This design was run with a modified .lib file in place of the original IHP SG13G2 PDK's. Gate delays, capacitances and power were changed (see the excerpt below), so these are not the results of the original IHP SG13G2. The PDK's .lef, .gds and wire RC files are unchanged.

--- src/rtl/note_display_scan.sv ---
// note_display_scan: decodes the played frequency (octaves 3-5) into note letter,
// sharp flag and octave, commits it through a stability filter, and scans it
// across NUM_DIGITS common-anode seven-segment digits (active-low an/seg/dp).
module note_display_scan #(
   parameter int NUM_DIGITS    = 4,
   parameter int FREQ_W        = 12,
   parameter int SCAN_DIV      = 100000,
   parameter int STABLE_CYCLES = 1000000
) (
   input  logic                  clk,
   input  logic                  rst,
   input  logic [FREQ_W-1:0]     freq,
   input  logic                  blank,
   output logic [NUM_DIGITS-1:0] an,
   output logic [6:0]            seg,
   output logic                  dp,
   output logic                  note_strobe
);

   localparam int IDX_W  = $clog2(NUM_DIGITS);
   localparam int SCAN_W = $clog2(SCAN_DIV);
   localparam int STAB_W = $clog2(STABLE_CYCLES);

   // Octave 3, 4, 5 frequencies, each in note order C, C#, D ... B.
   localparam int unsigned FREQ_TAB [36] = '{
      131, 139, 147, 156, 165, 175, 185, 196, 208, 220, 233, 247,
      261, 277, 293, 311, 330, 349, 370, 392, 415, 440, 466, 494,
      523, 554, 587, 622, 659, 698, 740, 784, 831, 880, 932, 988
   };

   localparam logic [6:0] SEG_BLANK = 7'b1111111;
   localparam logic [6:0] SEG_DASH  = 7'b0111111;

   typedef struct packed {
      logic       valid;
      logic [2:0] octave;
      logic [3:0] note;
   } note_code_t;

   localparam note_code_t NOTE_NONE = '0;

   note_code_t          decoded;
   note_code_t          pending;
   note_code_t          committed;
   logic [STAB_W-1:0]   stab_cnt;
   logic [SCAN_W-1:0]   scan_cnt;
   logic [IDX_W-1:0]    digit_idx;
   logic [6:0]          seg_d;
   logic                dp_d;
   logic [6:0]          letter;
   logic                sharp;

   // Exact-match lookup of the frequency against the note table.
   always_comb begin
      decoded = NOTE_NONE;
      for (int unsigned i = 0; i < 36; i++) begin
         if (freq == FREQ_W'(FREQ_TAB[i])) begin
            decoded.valid  = 1'b1;
            decoded.octave = 3'(3 + i / 12);
            decoded.note   = 4'(i % 12);
         end
      end
   end

   // Stability filter: restart the window on any decode change, commit when it
   // has held long enough; strobe only when the committed value actually changes.
   always_ff @(posedge clk or posedge rst) begin
      if (rst) begin
         pending     <= NOTE_NONE;
         committed   <= NOTE_NONE;
         stab_cnt    <= '0;
         note_strobe <= 1'b0;
      end else begin
         note_strobe <= 1'b0;
         if (decoded != pending) begin
            pending  <= decoded;
            stab_cnt <= '0;
         end else if (stab_cnt == STAB_W'(STABLE_CYCLES - 1)) begin
            committed   <= pending;
            note_strobe <= (pending != committed);
         end else begin
            stab_cnt <= stab_cnt + 1'b1;
         end
      end
   end

   // Digit scan: each digit held for SCAN_DIV cycles, wrapping over NUM_DIGITS.
   always_ff @(posedge clk or posedge rst) begin
      if (rst) begin
         scan_cnt  <= '0;
         digit_idx <= '0;
      end else if (scan_cnt == SCAN_W'(SCAN_DIV - 1)) begin
         scan_cnt  <= '0;
         digit_idx <= (digit_idx == IDX_W'(NUM_DIGITS - 1)) ? '0 : digit_idx + 1'b1;
      end else begin
         scan_cnt <= scan_cnt + 1'b1;
      end
   end

   // Note letter and sharp flag from the committed note index.
   always_comb begin
      letter = SEG_BLANK;
      sharp  = 1'b0;
      case (committed.note)
         4'd0:  letter = 7'b1000110;
         4'd1:  begin letter = 7'b1000110; sharp = 1'b1; end
         4'd2:  letter = 7'b0100001;
         4'd3:  begin letter = 7'b0100001; sharp = 1'b1; end
         4'd4:  letter = 7'b0000110;
         4'd5:  letter = 7'b0001110;
         4'd6:  begin letter = 7'b0001110; sharp = 1'b1; end
         4'd7:  letter = 7'b0010000;
         4'd8:  begin letter = 7'b0010000; sharp = 1'b1; end
         4'd9:  letter = 7'b0001000;
         4'd10: begin letter = 7'b0001000; sharp = 1'b1; end
         4'd11: letter = 7'b0000011;
         default: letter = SEG_BLANK;
      endcase
   end

   // Content of the currently selected digit.
   always_comb begin
      seg_d = SEG_BLANK;
      dp_d  = 1'b1;
      if (!committed.valid) begin
         if (digit_idx == '0) seg_d = SEG_DASH;
      end else if (digit_idx == '0) begin
         seg_d = letter;
         dp_d  = ~sharp;
      end else if (digit_idx == IDX_W'(1)) begin
         case (committed.octave)
            3'd3:    seg_d = 7'b0110000;
            3'd4:    seg_d = 7'b0011001;
            3'd5:    seg_d = 7'b0010010;
            default: seg_d = SEG_BLANK;
         endcase
      end
   end

   // Pin register: an/seg/dp load together so no digit/segment mix is visible.
   always_ff @(posedge clk or posedge rst) begin
      if (rst) begin
         an  <= '1;
         seg <= '1;
         dp  <= 1'b1;
      end else if (blank) begin
         an  <= '1;
         seg <= '1;
         dp  <= 1'b1;
      end else begin
         an  <= ~(NUM_DIGITS'(1) << digit_idx);
         seg <= seg_d;
         dp  <= dp_d;
      end
   end

endmodule

--- config.mk ---
export PLATFORM = ihp-sg13g2
export DESIGN_NAME = note_display_scan
export DESIGN_NICKNAME = d
export VERILOG_FILES = /design/src/rtl/note_display_scan.sv
export SDC_FILE = /design/constraint.sdc
export NUM_CORES = 1
export LEC_CHECK = 0
export BUFFER_PORTS_ARGS = -buffer_cell sg13g2_buf_1
export CORE_MARGIN = 17
export CORE_UTILIZATION = 51
export DETAILED_ROUTE_END_ITERATION = 8
export LIB_FILES = /design/modified/sg13g2_stdcell_typ_1p20V_25C.lib
export PLACE_DENSITY = 0.7
export SYNTH_ARGS = -nofsm -noshare
export SYNTH_HDL_FRONTEND = slang
export SYNTH_SLANG_ARGS = --single-unit
--- constraint.sdc ---
create_clock -name clk -period 3.2 [get_ports clk]
set_input_delay 0.32 -clock clk [delete_from_list [all_inputs] [get_ports clk]]
set_output_delay 0.32 -clock clk [all_outputs]
set_load 0.02 [all_outputs]
--- ihp-sg13g2_excerpts/config.mk ---
# Some lines of ihp-sg13g2/config.mk
# The design's config.mk overrides what is set with ?=.
export DONT_USE_CELLS += \
sg13g2_lgcp_1 \
sg13g2_sighold \
sg13g2_slgcp_1 \
sg13g2_dfrbp_2
export MIN_ROUTING_LAYER    ?= Metal2
export MAX_ROUTING_LAYER    ?= Metal5
--- ihp-sg13g2_excerpts/tech.lef ---
# Some lines of ihp-sg13g2/lef/sg13g2_tech.lef
LAYER Metal1
  TYPE ROUTING ;
  DIRECTION HORIZONTAL ;
  PITCH 0.42 ;
  WIDTH 0.16 ;
END Metal1
LAYER Metal2
  TYPE ROUTING ;
  DIRECTION VERTICAL ;
  PITCH 0.48 ;
  WIDTH 0.20 ;
END Metal2
LAYER Metal3
  TYPE ROUTING ;
  DIRECTION HORIZONTAL ;
  PITCH 0.42 ;
  WIDTH 0.20 ;
END Metal3
LAYER Metal4
  TYPE ROUTING ;
  DIRECTION VERTICAL ;
  PITCH 0.48 ;
  WIDTH 0.20 ;
END Metal4
LAYER Metal5
  TYPE ROUTING ;
  DIRECTION HORIZONTAL ;
  PITCH 0.42 ;
  WIDTH 0.20 ;
END Metal5
# Some lines of ihp-sg13g2/lef/sg13g2_stdcell.lef
SITE CoreSite
  CLASS CORE ;
  SIZE 0.48 BY 3.78 ;
END CoreSite
--- ihp-sg13g2_excerpts/setRC.tcl ---
# Some lines of ihp-sg13g2/setRC.tcl
# kohm/um and pF/um, for estimates until the routed wires are extracted.
set_layer_rc -layer Metal2 -resistance 2.53519E-03 -capacitance 1.69121E-04
set_layer_rc -layer Metal3 -resistance 1.54329E-03 -capacitance 1.82832E-04
set_layer_rc -layer Metal4 -resistance 6.31424E-04 -capacitance 1.66454E-04
set_layer_rc -layer Metal5 -resistance 6.84051E-04 -capacitance 8.57431E-05
set_wire_rc -signal -resistance 2.07259E-03 -capacitance 1.73072E-04
set_wire_rc -clock -resistance 2.48603E-03 -capacitance 1.44812E-04
--- ihp-sg13g2_excerpts/modified/cells.lib ---
/* Modified .lib (not the original IHP SG13G2 values) */
/* Excerpt of the modified library that the flow read. Cells: for some kinds of gate, the type with
   the most instances after synthesis of run 1. Some cells of the worst setup path after layout of
   run 1 are included. Some of that path's arcs have their delay table, with only the index points
   near the path's slews and loads. Of an arc's conditions, only those that set its delay on the
   path are kept. Further tables are examples, with their first few index points only. Other cells,
   attributes and tables are omitted. */
/* /design/modified/sg13g2_stdcell_typ_1p20V_25C.lib (modified) */
library (sg13g2_stdcell_typ_1p20V_25C) {
  delay_model : table_lookup;
  capacitive_load_unit (1,pf);
  leakage_power_unit : "1pW";
  time_unit : "1ns";
  voltage_unit : "1V";
  nom_voltage : 1.2;
  power_lut_template (POWER_7x7ds1) {
    variable_1 : input_transition_time;
    variable_2 : total_output_net_capacitance;
  }
  lu_table_template (TIMING_DELAY_7x7ds1) {
    variable_1 : input_net_transition;
    variable_2 : total_output_net_capacitance;
  }
  power_lut_template (passive_POWER_7x1ds1) {
    variable_1 : input_transition_time;
  }
  cell (sg13g2_a21oi_1) {
    area : 9.072;
    cell_leakage_power : 85.8578;
    pin (Y) {
      direction : "output";
      function : "!((A1*A2)+B1)";
      timing () {
        related_pin : "A1";
        timing_sense : negative_unate;
        timing_type : combinational;
        cell_rise (TIMING_DELAY_7x7ds1) {
          index_1 ("0.0186, 0.0966");
          index_2 ("0.001, 0.0234");
          values ( \
            "0.0431574, 0.164407", \
            "0.066836, 0.194269" \
          );
        }
      }
    }
    pin (A1) {
      direction : "input";
      capacitance : 0.00301392;
    }
    pin (A2) {
      direction : "input";
      capacitance : 0.00304949;
    }
    pin (B1) {
      direction : "input";
      capacitance : 0.00287829;
    }
  }
  cell (sg13g2_and2_1) {
    area : 9.072;
    cell_leakage_power : 94.9509;
    pin (X) {
      direction : "output";
      function : "(A*B)";
      timing () {
        related_pin : "A";
        timing_sense : positive_unate;
        timing_type : combinational;
        cell_rise (TIMING_DELAY_7x7ds1) {
          index_1 ("0.0186, 0.0966");
          index_2 ("0.001, 0.0234");
          values ( \
            "0.0397785, 0.0810492", \
            "0.0590923, 0.100947" \
          );
        }
      }
    }
    pin (A) {
      direction : "input";
      capacitance : 0.00251713;
    }
    pin (B) {
      direction : "input";
      capacitance : 0.00251076;
    }
  }
  cell (sg13g2_buf_1) {
    area : 7.2576;
    pin (X) {
      direction : "output";
      function : "A";
      timing () {
        related_pin : "A";
        timing_sense : positive_unate;
        timing_type : combinational;
        cell_rise (TIMING_DELAY_7x7ds1) {
          index_1 ("0.0186, 0.0966, 0.174");
          index_2 ("0.001, 0.0234, 0.039");
          values ( \
            "0.0462218, 0.107243, 0.147769", \
            "0.0771661, 0.138782, 0.179374", \
            "0.0965228, 0.158824, 0.199339" \
          );
        }
      }
    }
    pin (A) {
      direction : "input";
      capacitance : 0.00208232;
    }
  }
  cell (sg13g2_buf_8) {
    area : 23.5872;
    cell_leakage_power : 436.395;
    pin (X) {
      direction : "output";
      function : "A";
      internal_power () {
        related_pin : "A";
        rise_power (POWER_7x7ds1) {
          index_1 ("0.0186, 0.0966, 0.174");
          index_2 ("0.001, 0.1872");
          values ( \
            "0.0258342, 0.0287888", \
            "0.0253253, 0.0273698", \
            "0.0256433, 0.0269419" \
          );
        }
      }
    }
    pin (A) {
      direction : "input";
      capacitance : 0.00788052;
    }
  }
  cell (sg13g2_dfrbpq_1) {
    area : 48.9888;
    cell_leakage_power : 280.784;
    pin (Q) {
      direction : "output";
      function : "IQ";
      timing () {
        related_pin : "CLK";
        timing_sense : non_unate;
        timing_type : rising_edge;
        cell_rise (TIMING_DELAY_7x7ds1) {
          index_1 ("0.0186, 0.0966");
          index_2 ("0.001, 0.0234");
          values ( \
            "0.0922241, 0.130718", \
            "0.114391, 0.153224" \
          );
        }
      }
    }
    pin (CLK) {
      direction : "input";
      capacitance : 0.00210496;
      internal_power () {
        rise_power (passive_POWER_7x1ds1) {
          index_1 ("0.0186, 0.0966, 0.174");
          values ( \
            "0.00706995, 0.00682272, 0.00683962" \
          );
        }
      }
    }
    pin (D) {
      direction : "input";
      capacitance : 0.00107891;
    }
    pin (RESET_B) {
      direction : "input";
      capacitance : 0.00386586;
    }
    ff (IQ,IQN) {
      clear : "RESET_B'";
      clocked_on : "CLK";
      next_state : "D";
    }
  }
  cell (sg13g2_inv_1) {
    area : 5.4432;
    cell_leakage_power : 55.4428;
    pin (Y) {
      direction : "output";
      function : "!(A)";
      timing () {
        related_pin : "A";
        timing_sense : negative_unate;
        timing_type : combinational;
        cell_fall (TIMING_DELAY_7x7ds1) {
          index_1 ("0.0186, 0.0966, 0.174");
          index_2 ("0.001, 0.0234, 0.039");
          values ( \
            "0.015907, 0.0577186, 0.0852864", \
            "0.0317474, 0.09428, 0.124386", \
            "0.0403254, 0.121516, 0.156938" \
          );
        }
      }
    }
    pin (A) {
      direction : "input";
      capacitance : 0.00192119;
    }
  }
  cell (sg13g2_mux2_1) {
    area : 18.144;
    cell_leakage_power : 137.95;
    pin (X) {
      direction : "output";
      function : "(!S*A0)+(S*A1)";
      timing () {
        related_pin : "S";
        timing_sense : negative_unate;
        timing_type : combinational;
        when : "(A0 * !A1)";
        cell_rise (TIMING_DELAY_7x7ds1) {
          index_1 ("0.3294, 0.6408");
          index_2 ("0.001, 0.0234");
          values ( \
            "0.165143, 0.222732", \
            "0.198881, 0.256668" \
          );
        }
      }
    }
    pin (A0) {
      direction : "input";
      capacitance : 0.00280836;
    }
    pin (A1) {
      direction : "input";
      capacitance : 0.00291346;
    }
    pin (S) {
      direction : "input";
      capacitance : 0.00510081;
    }
  }
  cell (sg13g2_nand2_1) {
    area : 7.2576;
    cell_leakage_power : 56.0595;
    pin (Y) {
      direction : "output";
      function : "!(A*B)";
    }
    pin (A) {
      direction : "input";
      capacitance : 0.00222217;
    }
    pin (B) {
      direction : "input";
      capacitance : 0.00229315;
    }
  }
  cell (sg13g2_nand4_1) {
    area : 10.8864;
    pin (Y) {
      direction : "output";
      function : "!(A*B*C*D)";
      timing () {
        related_pin : "C";
        timing_sense : negative_unate;
        timing_type : combinational;
        cell_fall (TIMING_DELAY_7x7ds1) {
          index_1 ("0.0186, 0.0966");
          index_2 ("0.0234, 0.039, 0.0648");
          values ( \
            "0.151697, 0.223976, 0.34332", \
            "0.16939, 0.241915, 0.3616" \
          );
        }
      }
    }
    pin (A) {
      direction : "input";
      capacitance : 0.00221069;
    }
    pin (B) {
      direction : "input";
      capacitance : 0.00231796;
    }
    pin (C) {
      direction : "input";
      capacitance : 0.00233238;
    }
    pin (D) {
      direction : "input";
      capacitance : 0.00230949;
    }
  }
  cell (sg13g2_nor2_1) {
    area : 7.2576;
    cell_leakage_power : 42.291;
    pin (Y) {
      direction : "output";
      function : "!(A+B)";
    }
    pin (A) {
      direction : "input";
      capacitance : 0.00237173;
    }
    pin (B) {
      direction : "input";
      capacitance : 0.00227687;
    }
  }
  cell (sg13g2_nor4_1) {
    area : 10.8864;
    pin (Y) {
      direction : "output";
      function : "!(A+B+C+D)";
      timing () {
        related_pin : "D";
        timing_sense : negative_unate;
        timing_type : combinational;
        cell_rise (TIMING_DELAY_7x7ds1) {
          index_1 ("0.0966, 0.174, 0.3294");
          index_2 ("0.001, 0.0234");
          values ( \
            "0.0507424, 0.194065", \
            "0.0608106, 0.208429", \
            "0.0753814, 0.238995" \
          );
        }
      }
    }
    pin (A) {
      direction : "input";
      capacitance : 0.00232966;
    }
    pin (B) {
      direction : "input";
      capacitance : 0.00234234;
    }
    pin (C) {
      direction : "input";
      capacitance : 0.00231842;
    }
    pin (D) {
      direction : "input";
      capacitance : 0.00220942;
    }
  }
  cell (sg13g2_o21ai_1) {
    area : 9.072;
    cell_leakage_power : 101.312;
    pin (Y) {
      direction : "output";
      function : "!((A1+A2)*B1)";
      timing () {
        related_pin : "A1";
        timing_sense : negative_unate;
        timing_type : combinational;
        cell_fall (TIMING_DELAY_7x7ds1) {
          index_1 ("0.0186, 0.0966, 0.174");
          index_2 ("0.001, 0.0234, 0.039");
          values ( \
            "0.0287325, 0.0876581, 0.12778", \
            "0.0453916, 0.109464, 0.149876", \
            "0.0557293, 0.127905, 0.169913" \
          );
        }
      }
    }
    pin (A1) {
      direction : "input";
      capacitance : 0.00249495;
    }
    pin (A2) {
      direction : "input";
      capacitance : 0.00247204;
    }
    pin (B1) {
      direction : "input";
      capacitance : 0.00237513;
    }
  }
  cell (sg13g2_or2_1) {
    area : 9.072;
    cell_leakage_power : 110.299;
    pin (X) {
      direction : "output";
      function : "(A+B)";
      timing () {
        related_pin : "A";
        timing_sense : positive_unate;
        timing_type : combinational;
        cell_rise (TIMING_DELAY_7x7ds1) {
          index_1 ("0.0186, 0.0966, 0.174");
          index_2 ("0.001, 0.0234, 0.039");
          values ( \
            "0.030438, 0.0660641, 0.089518", \
            "0.0505064, 0.0864151, 0.109898", \
            "0.0634484, 0.0998266, 0.123287" \
          );
        }
      }
    }
    pin (A) {
      direction : "input";
      capacitance : 0.00239469;
    }
    pin (B) {
      direction : "input";
      capacitance : 0.00222821;
    }
  }
  cell (sg13g2_xor2_1) {
    area : 14.5152;
    cell_leakage_power : 96.1048;
    pin (X) {
      direction : "output";
      function : "(A^B)";
      timing () {
        related_pin : "A";
        timing_sense : non_unate;
        timing_type : combinational;
        cell_rise (TIMING_DELAY_7x7ds1) {
          index_1 ("0.0186, 0.0966, 0.174");
          index_2 ("0.001, 0.0234");
          values ( \
            "0.0405211, 0.13156", \
            "0.0602643, 0.154399", \
            "0.0723465, 0.173625" \
          );
        }
      }
      internal_power () {
        related_pin : "B";
        rise_power (POWER_7x7ds1) {
          index_1 ("0.0186, 0.0966, 0.174");
          index_2 ("0.001, 0.0234");
          values ( \
            "0.00400764, 0.0037715", \
            "0.00361461, 0.00358331", \
            "0.00352683, 0.00353878" \
          );
        }
      }
    }
    pin (A) {
      direction : "input";
      capacitance : 0.00551546;
    }
    pin (B) {
      direction : "input";
      capacitance : 0.00493019;
    }
  }
}
Results with the modified .lib:
---- After elaboration in Yosys (flattened, before gate mapping) ----
Cells that the tools add are included.
word-level totals
  register bits after elaboration ......... 68
cells by class
  shifts and indexed selects .............. 1
  bitwise logic cells ..................... 3
  reductions and logical operators ........ 9
  muxes and demuxes ....................... 54
  add/sub/neg operators ................... 3
  equal/unequal tests ..................... 57
operators by type and width
  kind                                                               number
  8-bit 2-to-1 mux                                                   36
  12-bit by 10-bit == test with 1-bit output, second input constant  12
  12-bit by 8-bit == test with 1-bit output, second input constant   12
  12-bit by 9-bit == test with 1-bit output, second input constant   12
  7-bit one-hot mux with 7 select lines                              1
  20-bit 2-to-1 mux                                                  2
  7-bit 2-to-1 mux                                                   5
  7-bit one-hot mux with 3 select lines                              1
  20-bit by 1-bit adder with 20-bit output, second input constant    1
  20-bit == test, second input constant                              1
  17-bit by 1-bit adder with 17-bit output, second input constant    1
  17-bit == test, second input constant                              1
  17-bit 2-to-1 mux                                                  1
  4-bit by 3-bit == test with 1-bit output, second input constant    4
  4-bit == test, second input constant                               4
  8-bit != test                                                      2
  2-bit OR reduction                                                 5
  4-bit by 2-bit == test with 1-bit output, second input constant    2
  3-bit == test, second input constant                               2
  1-bit 2-to-1 mux                                                   6
  5-bit OR reduction                                                 1
  4-bit by 1-bit == test with 1-bit output, second input constant    1
  4-bit logical NOT                                                  1
  4-bit 2-to-1 mux                                                   1
  other kinds (11)                                                   12

---- Longest topological paths before layout ----
Gate-level depths: netlist of run 1.
  word-level depth ........................ 40
  depth in mapped cells ................... 13
  gate-level depth less buffers ........... 9

---- Worst setup path before layout of run 1 ----
Ideal clock, no wire load.
  path kind ............................... input-to-reg
  from .................................... input freq[5]
  to ...................................... register committed[1] (netlist bit)
  buffers on the path ..................... 4
  required time ........................... 3.129 ns
  arrival time ............................ 1.287 ns
  stages on the path ...................... 13
  slack ................................... 1.843 ns
  setup time .............................. 0.071 ns
  path through ............................ buf_8 > nand2b_1 > buf_4 > or4_1 > a21o_1 > and3_1 > nand4_1 > buf_2 > mux2_1 > a21o_1 > nand4_1 > buf_4 > mux2_1
between the ends
  longest elaborated chain between the ends .. 40
  elaborated cells on any way between the ends .. 75
  classes of those cells .................. eq/ne (37); mux (36); bitwise (1); reduce/logical (1)
ends and longest elaborated chain
  element                                    RTL line  text
  start: declaration                         12        input logic [FREQ_W-1:0] freq,
  12-bit by 8-bit == test with 1-bit output  57        if (freq == FREQ_W'(FREQ_TAB[i])) begin
  8-bit 2-to-1 mux (35 in a row)             57
  8-bit 2-to-1 mux *                         57
  8-bit != test *                            75        if (decoded != pending) begin
  1-bit inverter (no source line) *          --
  2-bit AND reduction (no source line) *     --
  end signal: assignment                     79        committed <= pending;
  end: declaration                           44        note_code_t committed;
Mark *: on every way between the ends. The rest lies on a longest branch, timed or not.
A chain may end at the register's enable or synchronous reset.

---- Worst setup path after layout of run 1 ----
  from .................................... input freq[5]
  to ...................................... register committed[5] (netlist bit)
Same word-level chain as after synthesis.

---- Cells and area after synthesis of run 1, for the excerpt's cell types ----
cells by type
  cell type         number  area (um^2)
  dfrbpq_1          68      3,331.2
  nor2_1            46      333.8
  nand2_1           32      232.2
  inv_1             32      174.2
  xor2_1            28      406.4
  and2_1            24      217.7
  nor4_1            21      228.6
  o21ai_1           21      190.5
  nand4_1           16      174.2
  buf_8             15      353.8
  a21oi_1           14      127.0
  mux2_1            10      181.4
  buf_1             10      72.6
  or2_1             6       54.4
  other types (21)  160     1,902.9
  total             503     7,981.2

---- Slew, load and delay along the final worst setup path of run 1 ----
With extracted wires. A load is pins plus wire; the timer also models wire resistance, so a delay can differ from the table's value at that load.
launch
  path kind ............................... input-to-reg
  arrival at the input port ............... 0.3200 ns
arcs
  cell type  timing arc  edge in and out  wire delay to the input (ns)  input slew (ns)  load capacitance (pF)  arc delay (ns)  arrival at the output (ns)
  buf_1      A->X        rise->rise       0.0000                        0.0001           0.0052                 0.0501          0.3702
  buf_1      A->X        rise->rise       0.0000                        0.0275           0.0335                 0.1367          0.5069
  buf_1      A->X        rise->rise       0.0005                        0.1321           0.0387                 0.1875          0.6949
  inv_1      A->Y        rise->fall       0.0004                        0.1516           0.0089                 0.0646          0.7599
  a22oi_1    A1->Y       fall->rise       0.0001                        0.0454           0.0143                 0.1312          0.8912
  o21ai_1    A1->Y       rise->fall       0.0002                        0.1417           0.0041                 0.0610          0.9524
  a21oi_1    A1->Y       fall->rise       0.0000                        0.0349           0.0112                 0.1037          1.0561
  nand4_1    D->Y        rise->fall       0.0002                        0.1096           0.0145                 0.1308          1.1870
  nor4_1     D->Y        fall->rise       0.0002                        0.1138           0.0046                 0.0764          1.2636
  a21o_1     B1->X       rise->rise       0.0000                        0.0772           0.0095                 0.0957          1.3593
  nand4_1    C->Y        rise->fall       0.0000                        0.0478           0.0515                 0.2880          1.6473
  mux2_1     S->X        fall->rise       0.0011                        0.3402           0.0035                 0.1728          1.8212
at the end point
  arrival time ............................ 1.8213 ns
  required time ........................... 3.4222 ns
  slack ................................... 1.6010 ns

Results with the modified .lib:
==> results of run 1 <==
[cell usage after synthesis (6+ instances only)]
master    count  area (µm²)
buf_1        10        72.6
dfrbpq_1     68        3330
a22oi_1      10         108
nor2_1       46         334
a21oi_1      14         127
nor3_1       17         154
a21o_1        9         114
nand3_1      24         218
nand2_1      32         232
o21ai_1      21         191
nand4_1      16         174
inv_1        32         174
or2_1         6        54.4
mux2_1       10         181
nor2b_1      16         145
and2_1       24         218
buf_8        15         354
xnor2_1      21         305
nand2b_1     16         145
and4_1        8         116
nor4_1       21         229
xor2_1       28         406
[per-stage QoR]
stage          setup WS (ns)  area, µm²  power, mW  utilization (%)  hold WS (ns)
6_report                1.60       8280       1.38             54.8         0.131
5_1_grt                 1.46       8280       1.45             54.8         0.111
4_1_cts                 1.63       8280       1.40             54.8         0.117
3_5_place_dp            1.33       7800      0.897             51.6         0.161
3_3_place_gp            1.35       7800      0.892             51.6         0.156
2_1_floorplan           1.84       7980      0.878                -         0.149
[cells by family after synthesis]
kind of cell              after synthesis
muxes                                  10
xor gates and xnor gates               49
AOI/OAI and AO/OA                      59
and+or+nand+nor                       249
buffers and inverters                  68
DFF                                    68
[sequential cells by signal, summed over array words and instances (netlist names)]
signal / cells
scan_cnt: 17
an: 4
pending: 8
digit_idx: 2
dp: 1
seg: 7
stab_cnt: 20
note_strobe: 1
committed: 8
[report_power, final]
part / switching, mW / internal, mW
logic: 0.0698 / 0.0351
registers: 0.0169 / 0.769
clock network: 0.201 / 0.291
[path summary, 6_finish.rpt]
path	endpoint	slack (ns)	cells after the start
min	an[0]	0.13	2
min reg2reg	scan_cnt[16]	0.16	1
max	committed[5]	1.60	12
max reg2reg	committed[5]	2.21	6
min in group asynchronous	scan_cnt[3]	0.17	2
max in group asynchronous	seg[4]	2.29	6
[critical path, cell delays in order]
cell and delay (ns):
buf_1 0.05, buf_1 0.14, buf_1 0.19, inv_1 0.06
a22oi_1 0.13, o21ai_1 0.06, a21oi_1 0.10, nand4_1 0.13
nor4_1 0.08, a21o_1 0.10, nand4_1 0.29, mux2_1 0.17
[final cells by class]
type	count	area [µm²]
timing repair buffer	60	435
inverter	32	174
clock buffer	29	479
sequential	68	3330
fill	825	6820
multi-input combinational	367	3860
[metal layers]
| layer | routed length, µm | part of all wire [%] | vias to the layer above | GRT usage (%) |
|---|---|---|---|---|
| Metal1 | - | - | 1860 | - |
| Metal2 | 6480 | 53 | 1548 | 18.3 |
| Metal3 | 5150 | 42 | 127 | 10.1 |
| Metal4 | 623 | 5.1 | 2 | 0.392 |
| Metal5 | 22 | 0.18 | - | 0 |
==> results.toml, run 1 <==
[floorplan]
io-pin-count = 28
taps = 0
placementRows = 32
core_um2 = 15100
die_h_um = 159
start_util_pct = 52.9
dieArea_um2 = 25300
die_x_um = 159

[cells_and_area]
layout-drive-gt1-share_pct = 4.68
syn2layout_area_growth_pct = 3.68
final_cell_mix = "72 x buf_1, 68 x dfrbpq_1, 46 x nor2_1"
final-instance-count-excl-fill = 556
nNetsFinal = 561
layout_commonest_cell = "buf_1"
diodes = 0

[routing]
wire_per_inst_um = 22.1
via_per_inst = 6.36
vias = 3537
drt_iter0_markers = 304
first_pass_iters = 4
drc = 0
ant_nets = 0
routed_wl_mm = 12.3

[clock_network]
holdBufCountCts = 0
clk_latency_ns = 0.29
clk_pin_slew_worst_paths_ns = 0.03
cts_setup_buffers = 0
clockRootBuffer = "buf_4"
cts_tree = "done"
clk_path_buf_depth = 2
cts_buffers = 17
htreeDepth = 4
clkSinkCount = 68
cts.repair.resized = 0

[critical_path]
crit_arrival_ns = 1.82
crit_fanout = 8
crit_required_ns = 3.42
cp-start-kind = "primary input"
endpoint_kind = "register"
worstSetupPathType = "primary input to register"
rr_startpoint = "stab_cnt[1]"
worstSetupStartpoint = "freq[5]"

[placed_design]
routabilityCongestion = 0.511
placement.io_buffers = 27
hpwl_mm = 9.61
dp.cells = 527

[sta]
tns_ns = 0
fmax_ghz = 0.625
fin_crit_ns = 1.60
worstMarginPinSlew_ns = 0.340
report.final.slew_viol_count = 0
finClkSkew_ns = 0.00394
drv_fanout = 1
setup_viol = 0
rsz0062_at_grt = "no"
slew_headroom_pct = 86.4
post-route-period-util_pct = 50.0
hold_viol = 0

[synthesis]
syn_nets = 518
synthXorXnorAreaFrac_pct = 8.91
synth_simple_gate_area_share_pct = 29.4
ys.warnings.count = 1
synthCells = 503
yosys.cell_types.count = 35
synth_top_flop_cell = "dfrbpq_1"
yosys-mux-area-fraction_pct = 2.27
yosysSeqAreaShare_pct = 41.7
avgSynthCellArea_um2 = 15.9
synth-seq-cells = 68
synth_compound_gate_area_share_pct = 7.68
netlist_area_um2 = 7980
synth_comb_area_leader = "simple AND/OR/NAND/NOR gates"

[grt]
grt_max_degree = 17
grt_pass1_vias = 3573
grt_pass1_wl_mm = 21.1
overflow = 0
grt_use_total_pct = 6.93
antenna_found_initial = 0

[power_and_ir_drop]
p_per_area_nw_per_um2 = 167
p_leak_nw = 252
peakVddDrop_uv = 3620

[flow_run]
cap_violations = 0

[status]
outcome = "finished with violations"
failed_checks = "max-fanout violations"

[worst_hold_path]
holdCritStartpoint = "blank"
hp-class = "primary input to register"
Note: power is estimated with default switching activity, not from simulation.
==> run 2: changes to the inputs <==
ABC_AREA = 1   (was not set)
PLACE_DENSITY = 0.73   (was 0.7)
clock period = 1.3 ns   (was 3.2 ns; I/O delays follow)
Results with the modified .lib:
==> run 2 against run 1 <==
Against the previous run: sequential share of layout area shrank 2.3 points; final cell count grew 28%; via count grew 17%; non-clock buffer count shrank 10; setup slack lost 1.1 ns; the run still ends with max-fanout violations unresolved; combinational power grew 130%; hold slack lost 0.099 ns; utilization grew 2.9 points; clock-buffer cell count is the same.
==> results.toml, run 2 <==
[clock_network]
htreeDepth = 4
cts_setup_buffers = 0
clkSinkCount = 68
clk_latency_ns = 0.30
clk_path_buf_depth = 2
clockRootBuffer = "buf_4"
cts_buffers = 17
clk_pin_slew_worst_paths_ns = 0.03
cts_tree = "done"

[power_and_ir_drop]
p_per_area_nw_per_um2 = 384
swShare_pct = 20.4
p_clk_share_pct = 36.0
seqPwrFrac_pct = 56.9
intPower_mw = 2.68
p_leak_nw = 236
pwr-share-comb_pct = 7.1
power_switching_uw = 688
peakVddDrop_uv = 8520

[routing]
wl_metal2_mm = 7.40
metal4_length_um = 524
wire_per_inst_um = 18.8
drt_iter0_markers = 417
routed_wl_mm = 13.4
via_per_inst = 5.81
vias = 4145
ant_nets = 0
drc = 0
first_pass_iters = 5
wl_metal3_mm = 5.44

[cells_and_area]
layout_commonest_cell = "nor2_1"
regMostFlops = "stab_cnt"
layout-drive-gt1-share_pct = 9.68
nNetsFinal = 718
fillers = 869
largest_register_ffs = 20
syn2layout_area_growth_pct = 7.67
final_cell_mix = "147 x nor2_1, 109 x nand2_1, 93 x inv_1"
diodes = 0
top_regs = "stab_cnt: 20 flops, scan_cnt: 17 flops"

[sta]
hold_viol = 0
tns_ns = 0
holdWs_ns = 0.0320
setup_viol = 0
drv_fanout = 1
slew_headroom_pct = 92.8
fin_crit_ns = 0.838
fmax_ghz = 1.19
rsz0062_at_grt = "no"
finClkSkew_ns = 0.00806
report.final.slew_viol_count = 0
post-route-period-util_pct = 64.5
worstMarginPinSlew_ns = 0.181

[placed_design]
placement.io_buffers = 27
routabilityCongestion = 0.517
hpwl_mm = 10.9

[worst_hold_path]
hp-class = "primary input to async pin"

[critical_path]
crit_required_ns = 1.52
crit_arrival_ns = 1.06
crit_fanout = 8
worstSetupPathType = "primary input to register"
endpoint_kind = "register"
cp-start-kind = "primary input"

[status]
failed_checks = "max-fanout violations"
outcome = "finished with violations"

[synthesis]
synth_top_flop_cell = "dfrbpq_1"
synth_area_leaders = "dfrbpq_1 41%, nor2_1 13%, nand2_1 9.7%"
yosys-top-cells-count = "147 x nor2_1, 109 x nand2_1, 93 x inv_1"
syn_nets = 661
netlist.top_cell.by_area = "dfrbpq_1"
ys.warnings.count = 1
synth-seq-cells = 68
yosys.cell_types.count = 29
yosysTopAreaCellShare_pct = 40.8
netlist_area_um2 = 8160
synthCells = 646
synth.most_common_cell = "nor2_1"
yosysSeqAreaShare_pct = 40.8
avgSynthCellArea_um2 = 12.6

[grt]
grt_pass1_wl_mm = 22.2
overflow = 0
antenna_found_initial = 0
grt_use_total_pct = 7.23
grt_max_degree = 17
grt_pass1_vias = 4009

[floorplan]
dieArea_um2 = 25800
start_util_pct = 53.6
taps = 0
die_x_um = 160
io-pin-count = 28
die_h_um = 160
core_um2 = 15200
placementRows = 32

[flow_run]
cap_violations = 0
-- run 2: final timing paths --
kind / start / end / slack (ns) / cells past startpoint
hold / removal: rst / stab_cnt[10] / 0.03 / 2
setup reg to reg: stab_cnt[2] / stab_cnt[19] / 0.47 / 13
max in group asynchronous: rst / committed[1] / 0.82 / 4
setup / recovery: freq[9] / stab_cnt[16] / 0.46 / 17
min in group clk: freq[8] / pending[3] / 0.12 / 5
hold reg to reg: scan_cnt[0] / scan_cnt[0] / 0.15 / 1
-- run 2: worst max-delay path: stages --
cell and delay (ns):
buf_1 0.06, inv_2 0.02, nand3_1 0.05, buf_1 0.15, nor3_1 0.05, inv_1 0.02, nand2_1 0.04, nor2b_2 0.04
nand2_2 0.04, nor2_1 0.07, nor2_1 0.02, nor2_1 0.03, nand2_1 0.02, nor2_1 0.06, nand2_2 0.07, buf_1 0.14
nor3_1 0.06
-- run 2: power groups by stage --
stage	Clock, mW	Sequential (mW)	Combinational (mW)
final	1.21	1.92	0.239
after global placement	0	1.93	0.221
after global routing	1.34	1.92	0.271
after floorplan	0	1.92	0.174
after detailed placement	0	1.93	0.236
after CTS	1.24	1.92	0.237
-- run 2: per-layer routing --
| metal | vias up | GRT usage, % | share of wire, % |
|---|---|---|---|
| Metal1 | 2189 | - | - |
| Metal2 | 1851 | 19.3 | 55 |
| Metal5 | - | 0 | 0.097 |
| Metal3 | 102 | 10.6 | 41 |
| Metal4 | 3 | 0.123 | 3.9 |
-- run 2: cell families after synthesis --
group / count (synthesis) / share of synthesized area, %
AND/OR/NAND/NOR: 433 / 44.7
buffers and inverters: 111 / 9.50
AO/OA/AOI/OAI: 19 / 2.31
flip-flops: 68 / 40.8
XOR/XNOR: 15 / 2.67
-- run 2: what timing repair did --
action / in CTS / in global routing
gates resized for setup: 0 / 0
hold buffers: 1 / 0
endpoints found under the hold margin: 4 / 0
-- run 2: final cells by class --
| cell class | instances | area (µm²) | share of cell area (%) |
|---|---|---|---|
| multi-input combinational | 467 | 4050 | 46.1 |
| inverter | 99 | 550 | 6.26 |
| timing repair buffer | 50 | 372 | 4.23 |
| sequential | 68 | 3330 | 37.9 |
| clock buffer | 29 | 479 | 5.45 |
-- run 2: through the flow --
stage	cells	instance area, µm²	utilization, %	power [mW]	setup slack (ns)
after floorplan	646	8160	-	2.10	0.382
after global placement	683	8290	54.5	2.15	0.205
after detailed placement	683	8290	54.5	2.17	0.171
after CTS	713	8780	57.7	3.40	0.478
after global routing	713	8780	57.7	3.54	0.358
final	713	8780	57.7	3.37	0.462
==> run 3: changes to the inputs <==
PLACE_DENSITY = 0.7   (was 0.73)
clock period = 0.85 ns   (was 1.3 ns; I/O delays follow)
Results with the modified .lib:
==> run 3 against run 2 <==
Against the previous run: the flow still finishes with violations (max-fanout violations); clock-buffer cell count unchanged; setup slack lost 0.37 ns; design area up 5.4%; first-iteration DRC count fell by 25%; clock power grew 55%; clock skew shrank 0.0032 ns.
==> results.toml, run 3 (synthesized netlist as in run 2, its figures left out) <==
[sta]
post-route-period-util_pct = 88.6
finClkSkew_ns = 0.00484
slew_headroom_pct = 92.6
fmax_ghz = 1.33
report.final.slew_viol_count = 0
fin_crit_ns = 0.753
drv_fanout = 1
holdWs_ns = 0.0943
tns_ns = 0
hold_viol = 0
setup_viol = 0
worstMarginPinSlew_ns = 0.186

[floorplan]
dieArea_um2 = 25800
core_um2 = 15200
taps = 0
io-pin-count = 28
die_h_um = 160
die_x_um = 160
start_util_pct = 53.6
placementRows = 32

[worst_hold_path]
hp-class = "primary input to register"

[routing]
first_pass_iters = 5
drt_iter0_markers = 311
vias = 4321
via_per_inst = 5.66
drc = 0
metal4_length_um = 787
routed_wl_mm = 14.4
wire_per_inst_um = 18.8
wl_metal3_mm = 5.56
ant_nets = 0
wl_metal2_mm = 8.00

[power_and_ir_drop]
power_switching_mw = 1.07
p_leak_nw = 223
p_per_area_nw_per_um2 = 563
p_clk_share_pct = 36.0
intPower_mw = 4.13
peakVddDrop_uv = 12300
swShare_pct = 20.6
seqPwrFrac_pct = 56.4
pwr-share-comb_pct = 7.6

[cells_and_area]
nNetsFinal = 768
final-instance-count-excl-fill = 763
regMostFlops = "stab_cnt"
fin_util_pct = 60.8
largest_register_ffs = 20
layout_commonest_cell = "nor2_1"
layout-drive-gt1-share_pct = 11.9
final_cell_mix = "146 x nor2_1, 107 x nand2_1, 97 x buf_1"
top_regs = "stab_cnt: 20 flops, scan_cnt: 17 flops"
syn2layout_area_growth_pct = 13.4
diodes = 0

[grt]
grt_use_total_pct = 7.94
grt_pass1_wl_mm = 24.3
antenna_found_initial = 0
grt_max_degree = 17
overflow = 0
grt_pass1_vias = 4242

[critical_path]
worstSetupPathType = "register to register"
cp_slowest_cell = "dfrbpq_2"
crit_family = "simple AND/OR/NAND/NOR gates"
cp_slowest_stage_delay_ns = 0.11
crit_fanout = 4
crit_chain = "nand2_2 -> nor2b_2 -> nand2_2 -> inv_2 -> nand3_1 -> nor2_2 -> and2_2 -> nand2_2 -> nor2b_2 -> nand2_1 -> nor2b_2 -> nand3_1 -> nor2b_1 -> nor2_1 -> nor3_1"
crit_buf_inv = 1
rrSetupSlack_ns = 0.1
cp-start-kind = "register"
crit_required_ns = 1.07
endpoint_kind = "register"
crit_arrival_ns = 0.97

[clock_network]
cts_buffers = 17
clk_pin_slew_worst_paths_ns = 0.03
clk_latency_ns = 0.29
cts_tree = "done"
clkSinkCount = 68
clockRootBuffer = "buf_4"
clk_path_buf_depth = 2
htreeDepth = 4

[placed_design]
placement.io_buffers = 27
dp.cells = 729
hpwl_mm = 11.6
routabilityCongestion = 0.492

[status]
failed_checks = "max-fanout violations"
outcome = "finished with violations"

[flow_run]
cap_violations = 0
[run 3: final timing paths]
path | startpoint | to | cells past startpoint
max in group asynchronous | rst | stab_cnt[4] | 5
min in group asynchronous | rst | stab_cnt[19] | 3
min reg2reg | scan_cnt[0] | scan_cnt[0] | 1
max reg2reg | scan_cnt[1] | scan_cnt[16] | 15
min | freq[1] | pending[3] | 7
max | scan_cnt[1] | scan_cnt[16] | 15
[run 3: final cells by class]
type | instances | area (µm²)
clock buffers | 29 | 479
fillers | 852 | 5960
inverters | 99 | 552
multi-input cells | 467 | 4080
flip-flops and latches | 68 | 3330
repair buffers | 100 | 809
[run 3: what timing repair did]
action	4_1_cts	5_1_grt
hold buffers	2	0
setup endpoints to repair	0	5
endpoints found under the hold margin	12	0
setup buffers	0	3
gates resized for setup	0	8
[run 3: power by group through the flow]
| stage | Combinational (mW) | Sequential, mW | Clock, mW |
|---|---|---|---|
| global placement | 0.368 | 2.95 | 0 |
| floorplan | 0.266 | 2.94 | 0 |
| detailed placement | 0.385 | 2.96 | 0 |
| CTS | 0.395 | 2.93 | 1.92 |
| global route | 0.461 | 2.95 | 2.07 |
| finish | 0.395 | 2.94 | 1.88 |
[run 3: routing by layer]
metal | GRT usage [%] | up-vias | share of wire, %
Metal2 | 21.8 | 1879 | 56
Metal1 | - | 2294 | -
Metal4 | 0.158 | 2 | 5.5
Metal3 | 11.1 | 146 | 39
Metal5 | 0 | - | 0.028
[run 3: stage by stage]
| step | total power, mW | instance area (µm²) | setup slack [ns] |
|---|---|---|---|
| floorplan | 3.21 | 8160 | 0.0706 |
| global placement | 3.32 | 8690 | -0.0881 |
| detailed placement | 3.34 | 8690 | -0.115 |
| CTS | 5.25 | 9200 | 0.0431 |
| global route | 5.47 | 9250 | -0.000914 |
| finish | 5.21 | 9250 | 0.0968 |
[run 3: tightest hold or removal path, stage by stage]
cell     delay (ns)
buf_1          0.08
nand2_1        0.03
nor2_1         0.01
nand2_1        0.02
nor2_2         0.02
nor2_2         0.04
nand3_1        0.08
